File: src/rtl/seg_scan_ctrl_if.sv
// Display-side bus of the scan controller: cathode patterns and controls in,
// multiplexed anode/cathode drive and frame marker out.
interface seg_scan_ctrl_if #(
  parameter int unsigned DIGITS = 8
);
  logic [DIGITS*8-1:0] display;
  logic [DIGITS-1:0]   digit_en;
  logic [3:0]          brightness;
  logic [DIGITS-1:0]   anode;
  logic [7:0]          cathode;
  logic                frame_start;

  modport master (
    output display, digit_en, brightness,
    input  anode, cathode, frame_start
  );

  modport slave (
    input  display, digit_en, brightness,
    output anode, cathode, frame_start
  );
endinterface

File: src/rtl/seg_scan_ctrl.sv
// Time-multiplexed digit scanner: per-frame snapshot of the cathode bus, guarded
// digit slots and a 16-level brightness window inside each slot.
module seg_scan_ctrl #(
  parameter int unsigned DIGITS     = 8,
  parameter int unsigned CLK_HZ     = 100_000_000,
  parameter int unsigned REFRESH_HZ = 1000,
  parameter int unsigned GUARD      = 16
) (
  input  logic          clk,
  input  logic          rst,
  seg_scan_ctrl_if.slave bus
);
  localparam int unsigned SLOT = CLK_HZ / (REFRESH_HZ * DIGITS);
  localparam int unsigned CntW = (SLOT > 1) ? $clog2(SLOT) : 1;
  localparam int unsigned IdxW = (DIGITS > 1) ? $clog2(DIGITS) : 1;

  if (SLOT <= GUARD + 1) begin : g_slot_check
    $error("seg_scan_ctrl: SLOT must exceed GUARD+1");
  end

  logic [CntW-1:0]     cnt_q, cnt_d;
  logic [IdxW-1:0]     idx_q, idx_d;
  logic [DIGITS*8-1:0] shadow_disp_q;
  logic [DIGITS-1:0]   shadow_en_q;
  logic [3:0]          shadow_bright_q;
  logic [DIGITS-1:0]   anode_q, anode_d;
  logic [7:0]          cathode_q, cathode_d;
  logic                frame_start_q;
  logic                snap;
  logic                lit;
  logic [31:0]         on_len;
  logic [31:0]         cnt_ext;

  always_comb begin
    snap  = (cnt_q == '0) && (idx_q == '0);
    cnt_d = cnt_q + CntW'(1);
    idx_d = idx_q;
    if (cnt_q == CntW'(SLOT - 1)) begin
      cnt_d = '0;
      idx_d = (idx_q == IdxW'(DIGITS - 1)) ? '0 : idx_q + IdxW'(1);
    end
  end

  // On-window length scales the post-guard part of the slot by (level+1)/16.
  always_comb begin
    on_len    = ((SLOT - GUARD) * (32'(shadow_bright_q) + 32'd1)) >> 4;
    cnt_ext   = 32'(cnt_q);
    lit       = (cnt_ext >= GUARD) && (cnt_ext < GUARD + on_len) && shadow_en_q[idx_q];
    anode_d   = '1;
    cathode_d = 8'hFF;
    if (lit) begin
      anode_d[idx_q] = 1'b0;
      cathode_d      = shadow_disp_q[idx_q*8 +: 8];
    end
  end

  always_ff @(posedge clk or negedge rst) begin
    if (!rst) begin
      cnt_q           <= '0;
      idx_q           <= '0;
      shadow_disp_q   <= '1;
      shadow_en_q     <= '0;
      shadow_bright_q <= '0;
      anode_q         <= '1;
      cathode_q       <= 8'hFF;
      frame_start_q   <= 1'b0;
    end else begin
      cnt_q         <= cnt_d;
      idx_q         <= idx_d;
      anode_q       <= anode_d;
      cathode_q     <= cathode_d;
      frame_start_q <= snap;
      // Snapshot only at frame start so a frame never mixes old and new patterns.
      if (snap) begin
        shadow_disp_q   <= bus.display;
        shadow_en_q     <= bus.digit_en;
        shadow_bright_q <= bus.brightness;
      end
    end
  end

  assign bus.anode       = anode_q;
  assign bus.cathode     = cathode_q;
  assign bus.frame_start = frame_start_q;
endmodule

File: src/flat_wrapper.sv
// flat-port wrapper written by rule: the top's interface ports become plain ports
module seg_scan_ctrl_flat 
#(
  parameter int unsigned DIGITS     = 8,
  parameter int unsigned CLK_HZ     = 100_000_000,
  parameter int unsigned REFRESH_HZ = 1000,
  parameter int unsigned GUARD      = 16
)
  (clk, rst, bus_display, bus_digit_en, bus_brightness, bus_anode, bus_cathode, bus_frame_start);
  seg_scan_ctrl_if #(.DIGITS(DIGITS)) bus_i ();
  input  logic clk;
  input  logic rst;
  input wire logic [$bits(bus_i.display)-1:0] bus_display;
  input wire logic [$bits(bus_i.digit_en)-1:0] bus_digit_en;
  input wire logic [$bits(bus_i.brightness)-1:0] bus_brightness;
  output wire logic [$bits(bus_i.anode)-1:0] bus_anode;
  output wire logic [$bits(bus_i.cathode)-1:0] bus_cathode;
  output wire logic [$bits(bus_i.frame_start)-1:0] bus_frame_start;
  assign bus_i.display = bus_display;
  assign bus_i.digit_en = bus_digit_en;
  assign bus_i.brightness = bus_brightness;
  assign bus_anode = bus_i.anode;
  assign bus_cathode = bus_i.cathode;
  assign bus_frame_start = bus_i.frame_start;
  seg_scan_ctrl #(.DIGITS(DIGITS), .CLK_HZ(CLK_HZ), .REFRESH_HZ(REFRESH_HZ), .GUARD(GUARD)) u_core (.clk(clk), .rst(rst), .bus(bus_i));
endmodule
File: config.mk
export PLATFORM = asap7
export DESIGN_NAME = seg_scan_ctrl_flat
export DESIGN_NICKNAME = d
export VERILOG_FILES = /design/src/rtl/seg_scan_ctrl_if.sv /design/src/rtl/seg_scan_ctrl.sv /design/src/flat_wrapper.sv
export SDC_FILE = /design/constraint.sdc
export NUM_CORES = 1
export LEC_CHECK = 0
export BUFFER_PORTS_ARGS = -buffer_cell BUFx2_ASAP7_75t_R
export CAP_MARGIN = 10
export CORE_ASPECT_RATIO = 0.8
export CORE_UTILIZATION = 45
export CORNER = BC
export CTS_BUF_LIST = BUFx16f_ASAP7_75t_R
export DETAILED_ROUTE_END_ITERATION = 10
export PLACE_DENSITY = 0.64
export SLEW_MARGIN = 20
export SYNTH_ARGS = -nofsm -noshare
export SYNTH_HDL_FRONTEND = slang
export SYNTH_SLANG_ARGS = --single-unit
export TNS_END_PERCENT = 20
File: constraint.sdc
# times in ps, capacitances in fF
create_clock -name clk -period 530 [get_ports clk]
set_input_delay 26.5 -clock clk [delete_from_list [all_inputs] [get_ports clk]]
set_output_delay 26.5 -clock clk [all_outputs]
set_load 2 [all_outputs]
==> results of run 1 <==
==> path summary, 6_finish.rpt <==
check,start,to,slack (ps),cells past startpoint
worst min register to register,u_core.cnt_q[0],u_core.cnt_q[0],49,0
worst max-delay path,u_core.idx_q[1],u_core.bus.cathode[4],158,7
worst max register to register,u_core.idx_q[1],u_core.bus.cathode[4],158,7
min in group asynchronous,rst,u_core.shadow_bright_q[1],9,3
worst min-delay path,bus_display[34],u_core.shadow_disp_q[34],1,2
max in group asynchronous,rst,u_core.shadow_disp_q[29],382,5
==> metal layers <==
layer / global-route usage [%] / routed length, um / vias up
M7: 0 / 0 / -
M4: 2.68 / 153 / 54
M1: - / - / 2347
M2: 22.1 / 730 / 3436
M5: 2.32 / 57 / 0
M6: 0 / 0 / 0
M3: 16.1 / 836 / 383
==> layout by cell type, fill, tap and decap left out, drive strengths merged <==
| master | count |
|---|---|
| AND2 | 31 |
| AND3 | 12 |
| AND4 | 3 |
| AND5 | 2 |
| AO21 | 107 |
| AO22 | 3 |
| AO221 | 2 |
| AO31 | 1 |
| AO32 | 3 |
| AOI21 | 1 |
| AOI22 | 1 |
| AOI221 | 1 |
| BUF | 180 |
| CKINVDC | 1 |
| DFFASRHQN | 110 |
| INV | 38 |
| MAJ | 1 |
| NAND2 | 9 |
| NAND3 | 1 |
| NOR2 | 83 |
| OA21 | 21 |
| OA211 | 21 |
| OA22 | 1 |
| OA222 | 1 |
| OA31 | 1 |
| OAI21 | 16 |
| OR2 | 4 |
| OR3 | 28 |
| OR4 | 14 |
| OR5 | 3 |
| TIEHI | 110 |
| XNOR2 | 9 |
| XOR2 | 8 |
==> Yosys cell counts, types with 3 or more instances <==
cell / n
AND2x2: 30
AND3x1: 12
AO21x1: 107
AO22x1: 3
AO32x1: 3
BUFx2: 35
BUFx3: 10
BUFx6f: 3
DFFASRHQNx1: 110
INVx1: 32
NAND2x1: 9
NOR2x1: 83
OA211x2: 21
OA21x2: 21
OAI21x1: 16
OR2x2: 3
OR3x1: 25
OR4x1: 13
OR5x1: 3
XNOR2x2: 8
XOR2x2: 8
==> metrics by stage <==
step / setup WS, ps / total power, mW / util [%]
2_1_floorplan: 275 / 0.324 / -
6_report: 158 / 0.649 / 56.8
3_3_place_gp: 174 / 0.352 / 51.8
4_1_cts: 165 / 0.652 / 56.5
3_5_place_dp: 170 / 0.354 / 52.1
5_1_grt: 145 / 0.666 / 56.8
==> worst max-delay path, cell delays in order (launching register included) <==
cell,delay [ps]
DFFASRHQNx1,96
INVx1,77
OA211x2,57
OR4x1,25
AND3x1,17
AND2x2,19
AO22x1,46
OAI21x1,12
==> cell type report <==
| cell class | instances | area, um2 |
|---|---|---|
| Clock buffer | 9 | 2.89 |
| Tie cell | 110 | 4.81 |
| Inverter | 32 | 1.40 |
| Fill cell | 962 | 80.5 |
| Tap cell | 90 | 2.62 |
| Multi-Input combinational cell | 388 | 38.4 |
| Sequential cell | 110 | 41.7 |
| Clock inverter | 7 | 0.773 |
| Timing Repair Buffer | 171 | 13.2 |
==> state kept, by name, summed over array words and instances, names as in the netlist <==
name                    cells
u_core.bus.frame_start      1
u_core.shadow_disp_q       64
u_core.shadow_bright_q      4
u_core.bus.anode            8
u_core.shadow_en_q          8
u_core.cnt_q               14
u_core.bus.cathode          8
u_core.idx_q                3
==> logic make-up after synthesis <==
family                   after synthesis  share of synthesized area, %
AND/OR/NAND/NOR                      190                          20.2
AO/OA/AOI/OAI                        180                          21.2
flip-flops                           110                          48.8
buffers and inverters                 82                          6.43
XOR/XNOR                              17                          3.21
adder cells (fa/ha/maj)                1                         0.154
other                                  1                        0.0512
==> power by group through the flow <==
stage | Combinational, mW | Clock, mW | Sequential (mW)
5_1_grt | 0.0996 | 0.299 | 0.267
2_1_floorplan | 0.0576 | 0 | 0.266
6_report | 0.0947 | 0.288 | 0.266
4_1_cts | 0.0932 | 0.292 | 0.267
3_5_place_dp | 0.0830 | 0 | 0.271
3_3_place_gp | 0.0803 | 0 | 0.271
==> run summary, run 1 <==
Status = complete, no violations
GRT Util Overall = 8.76%
Final min period = 372 ps
Placed Instance Area = 97.1 um2
Distinct cell type count after synthesis = 42
Synth area leaders = DFFASRHQNx1 49%, AO21x1 11%, NOR2x1 8.5%
Largest net degree at the start of global routing = 67
Sequential share of power = 41.1%
Critical Path RT = 553 ps
Sw Pwr = 181 uW
Initial Util = 45.9%
Clock-pin transition on the worst setup and hold timing paths = 12 ps
Die H = 14.3 um
Clk sink count = 110
Comb pwr share = 14.6%
Vias/cell = 6.78
Post-synth top area cell = DFFASRHQNx1
Detailed Routing Iterations Pass 1 = 4
Share of layout cells above drive strength 1 = 35.2%
Rows = 45
RSZ-0062 raised after global routing = false
Fin crit share = 70.2%
Final hold violations = 0
CP startpoint kind = register
Worst Hold Class = in2reg
Clock latency on the worst-skew pair = 41 ps
Register area share after synthesis = 48.8%
CTS max path bufs = 2
Antenna viol nets, final = 0
Setup CP Type = reg2reg
Clock root buffer = BUFx16f
Per-cell routed wire length = 1.94 um
Max Freq = 2690 MHz
Yosys top cell area share = 48.8%
Die W = 17.4 um
P per Cell Area = 6130 nW/um2
Async S/R FF share, synth = 100%
CTS Buf Count = 9
Cts hold-fix bufs = 62
Synthesized area per cell = 0.147 um2
Syn-to-layout area delta = 23.8%
P_int = 468 uW
Hpwl dp = 1240 um
Setup TNS = 0 ps
I/O Pins = 95
Count of final setup violators = 0
Peak supply drop = 3.15 mV
Synth Register Bits = 110
Dpl cells = 831
Max Fanout on Critical Path = 26
Crit path DAT = 395 ps
GP Congestion = 0.541
Synthesis Warnings = 1
Nets = 900
Global-route wire length before repair = 2840 um
Rel. slew slack = 42.2%
Routed WL = 1780 um
Skew final = 4.69 ps
# DRC = 0
Number of global-route vias before repair = 5728
Initial DRC Count = 271
Post-route insts no fill = 917
H-tree level count = 3
Finished Cell Area = 106 um2
Least-Margin Pin Slew = 185 ps
Clock Power Share = 44.4%
Final count of pins violating max slew = 0
Port bufs = 94
P_leak = 53.1 nW
Max cap viols = 0
Post-CTS Setup Repair Bufs = 0
Syn Inst Count = 581
Ys flop type = DFFASRHQNx1
Hold slack = 1.36 ps
Core area = 186 um2
Diodes inserted = 0
CTS tree = done
Grt total ovfl = 0
Post-Synthesis Cell Area = 85.5 um2
Crit. End Element = register
CTS resizes = 0
Die footprint = 249 um2
Switching part of the total = 27.8%
Via count = 6220
Power figures use the tool's default switching activity.
==> run 2: changes to the inputs <==
--- a/config.mk
+++ b/config.mk
@@ -5,6 +5,7 @@
 export SDC_FILE = /design/constraint.sdc
 export NUM_CORES = 1
 export LEC_CHECK = 0
+export ABC_AREA = 1
 export BUFFER_PORTS_ARGS = -buffer_cell BUFx2_ASAP7_75t_R
 export CAP_MARGIN = 10
 export CORE_ASPECT_RATIO = 0.8
@@ -12,7 +13,7 @@
 export CORNER = BC
 export CTS_BUF_LIST = BUFx16f_ASAP7_75t_R
 export DETAILED_ROUTE_END_ITERATION = 10
-export PLACE_DENSITY = 0.64
+export PLACE_DENSITY = 0.66
 export SLEW_MARGIN = 20
 export SYNTH_ARGS = -nofsm -noshare
 export SYNTH_HDL_FRONTEND = slang
==> constraint.sdc (replaced) <==
# times in ps, capacitances in fF
create_clock -name clk -period 330 [get_ports clk]
set_input_delay 16.5 -clock clk [delete_from_list [all_inputs] [get_ports clk]]
set_output_delay 16.5 -clock clk [all_outputs]
set_load 2 [all_outputs]
==> run 2 against run 1 <==
Against the previous run: combinational power rose by 77%; worst setup slack lost 130 ps; clock skew down 0.35 ps; cell area grew 5.6%; total power rose by 63%; highest routed layer unchanged; count of clock-buffer cells in the layout is the same; critical path depth is 2 higher; synthesized area up 0.92%; global-route usage rose by 0.12 points; sequential cell count unchanged.
==> run summary, run 2 <==
Status = complete, no violations
Placed Instance Area = 99.4 um2 (+2.4%)
Clock latency on the worst-skew pair = 40 ps (about the same)
Share of layout cells above drive strength 1 = 33.4% (-1.8 points)
Most frequent cells after synthesis = 110 x DFFASRHQNx1, 93 x NOR2x1, 81 x AO21x1
Synth area leaders = DFFASRHQNx1 48%, NOR2x1 9.4%, AO21x1 8.2%
Die footprint = 251 um2 (+0.81%)
CTS Buf Count = 9 (unchanged)
Worst Hold Class = in2reg
CTS resizes = 0 (unchanged)
Max stage delay on crit path = 70 ps (-26 ps)
Ys flop type = DFFASRHQNx1
I/O Pins = 95 (unchanged)
Nets = 963 (+7.0%)
Most frequent cells in the layout = 213 x BUFx2, 110 x DFFASRHQNx1, 110 x TIEHIx1
CTS tree = done
Clock root buffer = BUFx16f
Syn Inst Count = 572 (-1.5%)
Diodes inserted = 0 (unchanged)
Async S/R FF share, synth = 100% (unchanged)
Via count = 6135 (-1.4%)
Antenna viol nets, final = 0 (unchanged)
Die W = 17.5 um (+0.41%)
# DRC = 0 (unchanged)
Reg-to-reg critical path endpoint = u_core.bus.cathode[2]
Synthesis Warnings = 1 (unchanged)
Routed WL = 1790 um (+0.68%)
Tot Pwr = 1.06 mW (+63%)
Core area = 188 um2 (+0.70%)
Syn-to-layout area delta = 29.6%
Rel. slew slack = 30.5% (-12 points)
Stages on worst setup path = 9 (+2)
Skew final = 4.33 ps (-0.354 ps)
Clk sink count = 110 (unchanged)
P per Cell Area = 9480 nW/um2 (+55%)
Count of final setup violators = 0 (unchanged)
CP endpoint = u_core.bus.cathode[2]
Per-cell routed wire length = 1.83 um (-5.8%)
Crit path launch = u_core.shadow_bright_q[1]
Hpwl dp = 1260 um (+1.0%)
Top flop regs = u_core.shadow_disp_q: 64 flops, u_core.cnt_q: 14 flops
Post-synth top area cell = DFFASRHQNx1
Initial DRC Count = 184 (-32%)
Post-Synthesis Cell Area = 86.3 um2 (+0.92%)
Port bufs = 94 (unchanged)
H-tree level count = 3 (unchanged)
Peak supply drop = 4.47 mV (+42%)
GRT Util Overall = 8.88% (+0.12 points)
Buffers & Inverters on Critical Path = 1 (unchanged)
Crit path DAT = 324 ps (-71 ps)
Global-route wire length before repair = 2890 um (+1.9%)
CP startpoint kind = register
Max Fanout on Critical Path = 10 (-62%)
Initial Util = 46.0% (+0.098 points)
Biggest register = u_core.shadow_disp_q
Cell with the most instances after synthesis = DFFASRHQNx1
Vias/cell = 6.26 (-7.7%)
Post-CTS Setup Repair Bufs = 0 (unchanged)
Final min period = 301 ps (-70.7 ps)
CTS max path bufs = 2 (unchanged)
Synthesized area per cell = 0.151 um2 (+2.5%)
Dpl cells = 844 (+1.6%)
Post-route insts no fill = 980 (+6.9%)
Final Util = 59.6% (+2.8 points)
Number of global-route vias before repair = 5961 (+4.1%)
Distinct cell type count after synthesis = 32 (-24%)
Fill cells = 958 (-0.42%)
Detailed Routing Iterations Pass 1 = 4 (unchanged)
Fin crit share = 91.3% (+21 points)
GP Congestion = 0.547 (+1.0%)
Setup CP Type = reg2reg
Critical Path RT = 353 ps (-200 ps)
Critical-path top delay cell = DFFASRHQNx1
Setup TNS = 0 ps (unchanged)
Slack of the worst reg-to-reg path = 29 ps (-129 ps)
Rows = 45 (unchanged)
Register area share after synthesis = 48.3% (-0.45 points)
Yosys top cell area share = 48.3% (-0.45 points)
Reg2Reg Depth = 9 (+2)
Final hold violations = 0 (unchanged)
Crit-path leading delay family = XOR/XNOR gates
Max Freq = 3320 MHz (+23%)
Crit. End Element = register
Cell repeated most along the worst path = XOR2x1
Commonest non-fill, non-tap cell in the layout = BUFx2
P_leak = 55.0 nW (+3.6%)
Largest net degree at the start of global routing = 154 (+130%)
Final count of pins violating max slew = 0 (unchanged)
Least-Margin Pin Slew = 222 ps (+37.4 ps)
Worst path cell trace = XOR2x1, XOR2x2, XOR2x1, NAND2x1, OR3x1, AOI21x1, OAI21x1, BUFx6f, NAND3x1
Grt total ovfl = 0 (unchanged)
Clock-pin transition on the worst setup and hold timing paths = 12 ps (about the same)
RSZ-0062 raised after global routing = false
Max cap viols = 0 (unchanged)
Die H = 14.4 um (+0.40%)
Synth Register Bits = 110 (unchanged)
Finished Cell Area = 112 um2 (+5.6%)
Number of flip-flops in the largest register = 64 (unchanged)
Reg2Reg Launch Point = u_core.shadow_bright_q[1]
## run 2: layer usage
layer	share of wire (%)	wire length, um	track usage [%]	up-vias
M7	0	0	0	-
M6	0	0	0	0
M2	39	693	22.0	3359
M4	10	185	2.89	57
M1	-	-	-	2372
M3	48	855	16.5	347
M5	3.1	55	2.35	0
## run 2: worst min path at each step
stage	to	cells after the start	slack (ps)	from
5_1_grt	u_core.shadow_bright_q[1]	3	0.05	bus_brightness[1]
4_1_cts	u_core.shadow_disp_q[40]	3	0.07	bus_display[40]
2_1_floorplan	u_core.bus.anode[0]	0	-9	rst
3_3_place_gp	u_core.shadow_disp_q[18]	2	31	bus_display[18]
6_report	u_core.shadow_disp_q[7]	3	2	bus_display[7]
3_5_place_dp	u_core.shadow_disp_q[27]	2	31	bus_display[27]
## run 2: logic make-up after synthesis
group,after synthesis,share of synthesized area [%]
other,1,0.0507
adder cells (fa/ha/maj),1,0.152
flip-flops,110,48.3
AND/OR/NAND/NOR,165,20.4
buffers and inverters,115,7.69
AO/OA/AOI/OAI,162,20.0
XOR/XNOR,18,3.38
## run 2: report_power, final
part	switching (mW)	internal, mW	total [mW]
combinational	0.0811	0.0870	0.168
clock	0.207	0.261	0.468
sequential	0.0186	0.406	0.424
total	0.307	0.754	1.06
## run 2: repair_timing
item,4_1_cts,5_1_grt
endpoints found under the hold margin,77,6
hold buffers,114,6
setup endpoints to repair,0,0
## run 2: per-stage QoR
stage | hold WS, ps | setup slack [ps]
3_3_place_gp | 31.2 | 38.8
2_1_floorplan | -9.29 | 75.2
3_5_place_dp | 31.4 | 33.7
4_1_cts | 0.0737 | 31.2
6_report | 1.71 | 28.6
5_1_grt | 0.0522 | 17.0
## run 2: cell type report
type,instances,area [um2],area share (%)
sequential,110,41.7,37.3
inverter,82,3.66,3.27
clock buffer,9,2.89,2.58
timing repair buffer,226,17.2,15.4
clock inverter,7,0.816,0.730
tap,90,2.62,2.35
multi-input combinational,346,38.1,34.0
tie,110,4.81,4.30
## run 2: worst register-to-register path, stage by stage (launching register included)
cell and delay, ps:
DFFASRHQNx1 70, XOR2x1 37, XOR2x2 37, XOR2x1 22
NAND2x1 12, OR3x1 23, AOI21x1 11, OAI21x1 29
BUFx6f 31, NAND3x1 14
==> run 3: changes to the inputs <==
--- a/config.mk
+++ b/config.mk
@@ -5,7 +5,6 @@
 export SDC_FILE = /design/constraint.sdc
 export NUM_CORES = 1
 export LEC_CHECK = 0
-export ABC_AREA = 1
 export BUFFER_PORTS_ARGS = -buffer_cell BUFx2_ASAP7_75t_R
 export CAP_MARGIN = 10
 export CORE_ASPECT_RATIO = 0.8
==> run 3 against run 2 <==
Against the previous run: largest power group unchanged; register-to-register slack improved by 10 ps; die area decreased by 0.80%; critical path type unchanged; core utilization decreased by 0.70 points; routed wire length increased by 3.5%; clock skew about the same; cell area decreased by 1.9%; highest routed layer is now M6; hold slack improved by 0.64 ps; sequential power about the same; maximum frequency increased by 3.5%; largest cell class unchanged; critical endpoint is now u_core.bus.cathode[0].
==> run summary, run 3 (synthesized netlist as in run 1, its figures left out) <==
Die W = 17.4 um (-0.41%)
Global-route wire length before repair = 3010 um (+4.2%)
Worst Hold Class = in2async
P_int = 759 uW (+0.71%)
Most frequent cells in the layout = 208 x BUFx2, 110 x DFFASRHQNx1, 110 x TIEHIx1
Skew final = 4.34 ps (+0.00251 ps)
GRT Util Overall = 9.24% (+0.37 points)
Clock-pin transition on the worst setup and hold timing paths = 11 ps (about the same)
Sw Pwr = 290 uW (-5.6%)
Nets = 957 (-0.62%)
Syn-to-layout area delta = 28.4%
CTS max path bufs = 2 (unchanged)
I/O Pins = 95 (unchanged)
P per Cell Area = 9560 nW/um2 (+0.77%)
CP startpoint kind = register
Status = complete, no violations
Via count = 6486 (+5.7%)
Clock root buffer = BUFx16f
Crit path launch = u_core.shadow_bright_q[1]
Share of layout cells above drive strength 1 = 39.3% (+5.9 points)
M3 wire length = 906 um (+6.0%)
Grt total ovfl = 0 (unchanged)
Clock Power Share = 43.7% (-0.4 points)
Number of flip-flops in the largest register = 64 (unchanged)
Slack of the worst reg-to-reg path = 39 ps (+10 ps)
CTS tree = done
Die footprint = 249 um2 (-0.80%)
Finished Cell Area = 110 um2 (-1.9%)
Initial Util = 45.9% (-0.098 points)
Reg2Reg Depth = 8 (-1)
Clock latency on the worst-skew pair = 40 ps (about the same)
Routed WL = 1850 um (+3.5%)
Vias/cell = 6.66 (+6.4%)
Diodes inserted = 0 (unchanged)
Placement Setup Slack = 46.8 ps (+13.1 ps)
Hpwl dp = 1260 um (+0.57%)
Fin crit share = 88.2% (-3.1 points)
# DRC = 0 (unchanged)
Die H = 14.3 um (-0.40%)
CTS resizes = 0 (unchanged)
Final hold violations = 0 (unchanged)
Sequential share of power = 40.3% (+0.3 points)
Rel. slew slack = 56.6% (+26 points)
P_leak = 55.9 nW (+1.6%)
Initial DRC Count = 199 (+8.2%)
Max Freq = 3430 MHz (+3.5%)
Count of final setup violators = 0 (unchanged)
H-tree level count = 3 (unchanged)
Rows = 45 (unchanged)
Clk sink count = 110 (unchanged)
Reg-to-reg critical path endpoint = u_core.bus.cathode[0]
Critical Path RT = 353 ps (about the same)
Max Fanout on Critical Path = 19 (+9)
Final count of pins violating max slew = 0 (unchanged)
Comb pwr share = 16.0% (+0.2 points)
Top flop regs = u_core.shadow_disp_q: 64 flops, u_core.cnt_q: 14 flops
Crit path DAT = 314 ps (-10 ps)
Biggest register = u_core.shadow_disp_q
Detailed Routing Iterations Pass 1 = 4 (unchanged)
Number of global-route vias before repair = 6178 (+3.6%)
Crit. End Element = register
Switching part of the total = 27.6% (-1.3 points)
Port bufs = 94 (unchanged)
Largest net degree at the start of global routing = 61 (-60%)
Final min period = 291 ps (-10.3 ps)
Antenna viol nets, final = 0 (unchanged)
Per-cell routed wire length = 1.90 um (+4.2%)
Peak supply drop = 4.98 mV (+11%)
Core area = 186 um2 (-0.70%)
Setup TNS = 0 ps (unchanged)
Least-Margin Pin Slew = 139 ps (-83.5 ps)
Setup CP Type = reg2reg
Final Util = 58.9% (-0.70 points)
Commonest non-fill, non-tap cell in the layout = BUFx2
Final worst slack = 38.9 ps (+10.3 ps)
CTS Buf Count = 9 (unchanged)
GP Congestion = 0.541 (-1.1%)
DR WL M4 = 175 um (-5.4%)
Max cap viols = 0 (unchanged)
Wl on M2 = 711 um (+2.6%)
Placed Instance Area = 97.7 um2 (-1.7%)
Post-CTS Setup Repair Bufs = 0 (unchanged)
RSZ-0062 raised after global routing = false
Reg2Reg Launch Point = u_core.shadow_bright_q[1]
Tot Pwr = 1.05 mW (-1.1%)
[run 3: area by class of cell]
| type | count | area [um2] |
|---|---|---|
| Fill cell | 930 | 76.6 |
| Sequential cell | 110 | 41.7 |
| Multi-Input combinational cell | 388 | 38.4 |
| Timing Repair Buffer | 228 | 17.1 |
| Tie cell | 110 | 4.81 |
| Clock buffer | 9 | 2.89 |
| Tap cell | 90 | 2.62 |
| Inverter | 32 | 1.40 |
| Clock inverter | 7 | 0.744 |
[run 3: power groups by stage]
| stage | Sequential (mW) | Clock [mW] | Combinational, mW |
|---|---|---|---|
| 6_report | 0.423 | 0.458 | 0.168 |
| 5_1_grt | 0.423 | 0.477 | 0.177 |
| 4_1_cts | 0.423 | 0.462 | 0.165 |
| 3_5_place_dp | 0.430 | 0 | 0.137 |
| 3_3_place_gp | 0.430 | 0 | 0.136 |
| 2_1_floorplan | 0.427 | 0 | 0.0926 |
[run 3: how the worst max path moves through the flow]
stage / to / cells past startpoint
after global placement: u_core.bus.cathode[0] / 8
after detailed placement: u_core.bus.cathode[0] / 8
after floorplan: u_core.cnt_q[13] / 8
final: u_core.bus.cathode[0] / 8
after CTS: u_core.bus.cathode[0] / 8
after global routing: u_core.bus.cathode[0] / 8
[run 3: per-layer routing]
metal | track usage (%) | up-vias | part of all wire [%]
M4 | 2.89 | 60 | 9.4
M3 | 17.9 | 379 | 49
M7 | 0 | - | 0
M5 | 2.47 | 3 | 3.0
M6 | 0 | 0 | 0.16
M2 | 22.1 | 3583 | 38
M1 | - | 2461 | -
[run 3: worst max-delay path, stage by stage (launching register included)]
cell and delay (ps):
DFFASRHQNx1 48, BUFx3 31, NOR2x1 28, AO32x1 30
AO21x1 16, OR4x1 26, OA211x2 28, AO22x1 48
OAI21x1 14
[run 3: what timing repair did]
item                                    CTS  global route
hold buffers                            107             8
endpoints found under the setup margin    0             0
endpoints found under the hold margin    82             8
[run 3: stage by stage]
stage               cells  hold slack [ps]
floorplan             690            -9.29
global placement      843             31.2
detailed placement    843             31.4
CTS                   966           0.0947
global route          974            0.264
finish                974             2.35
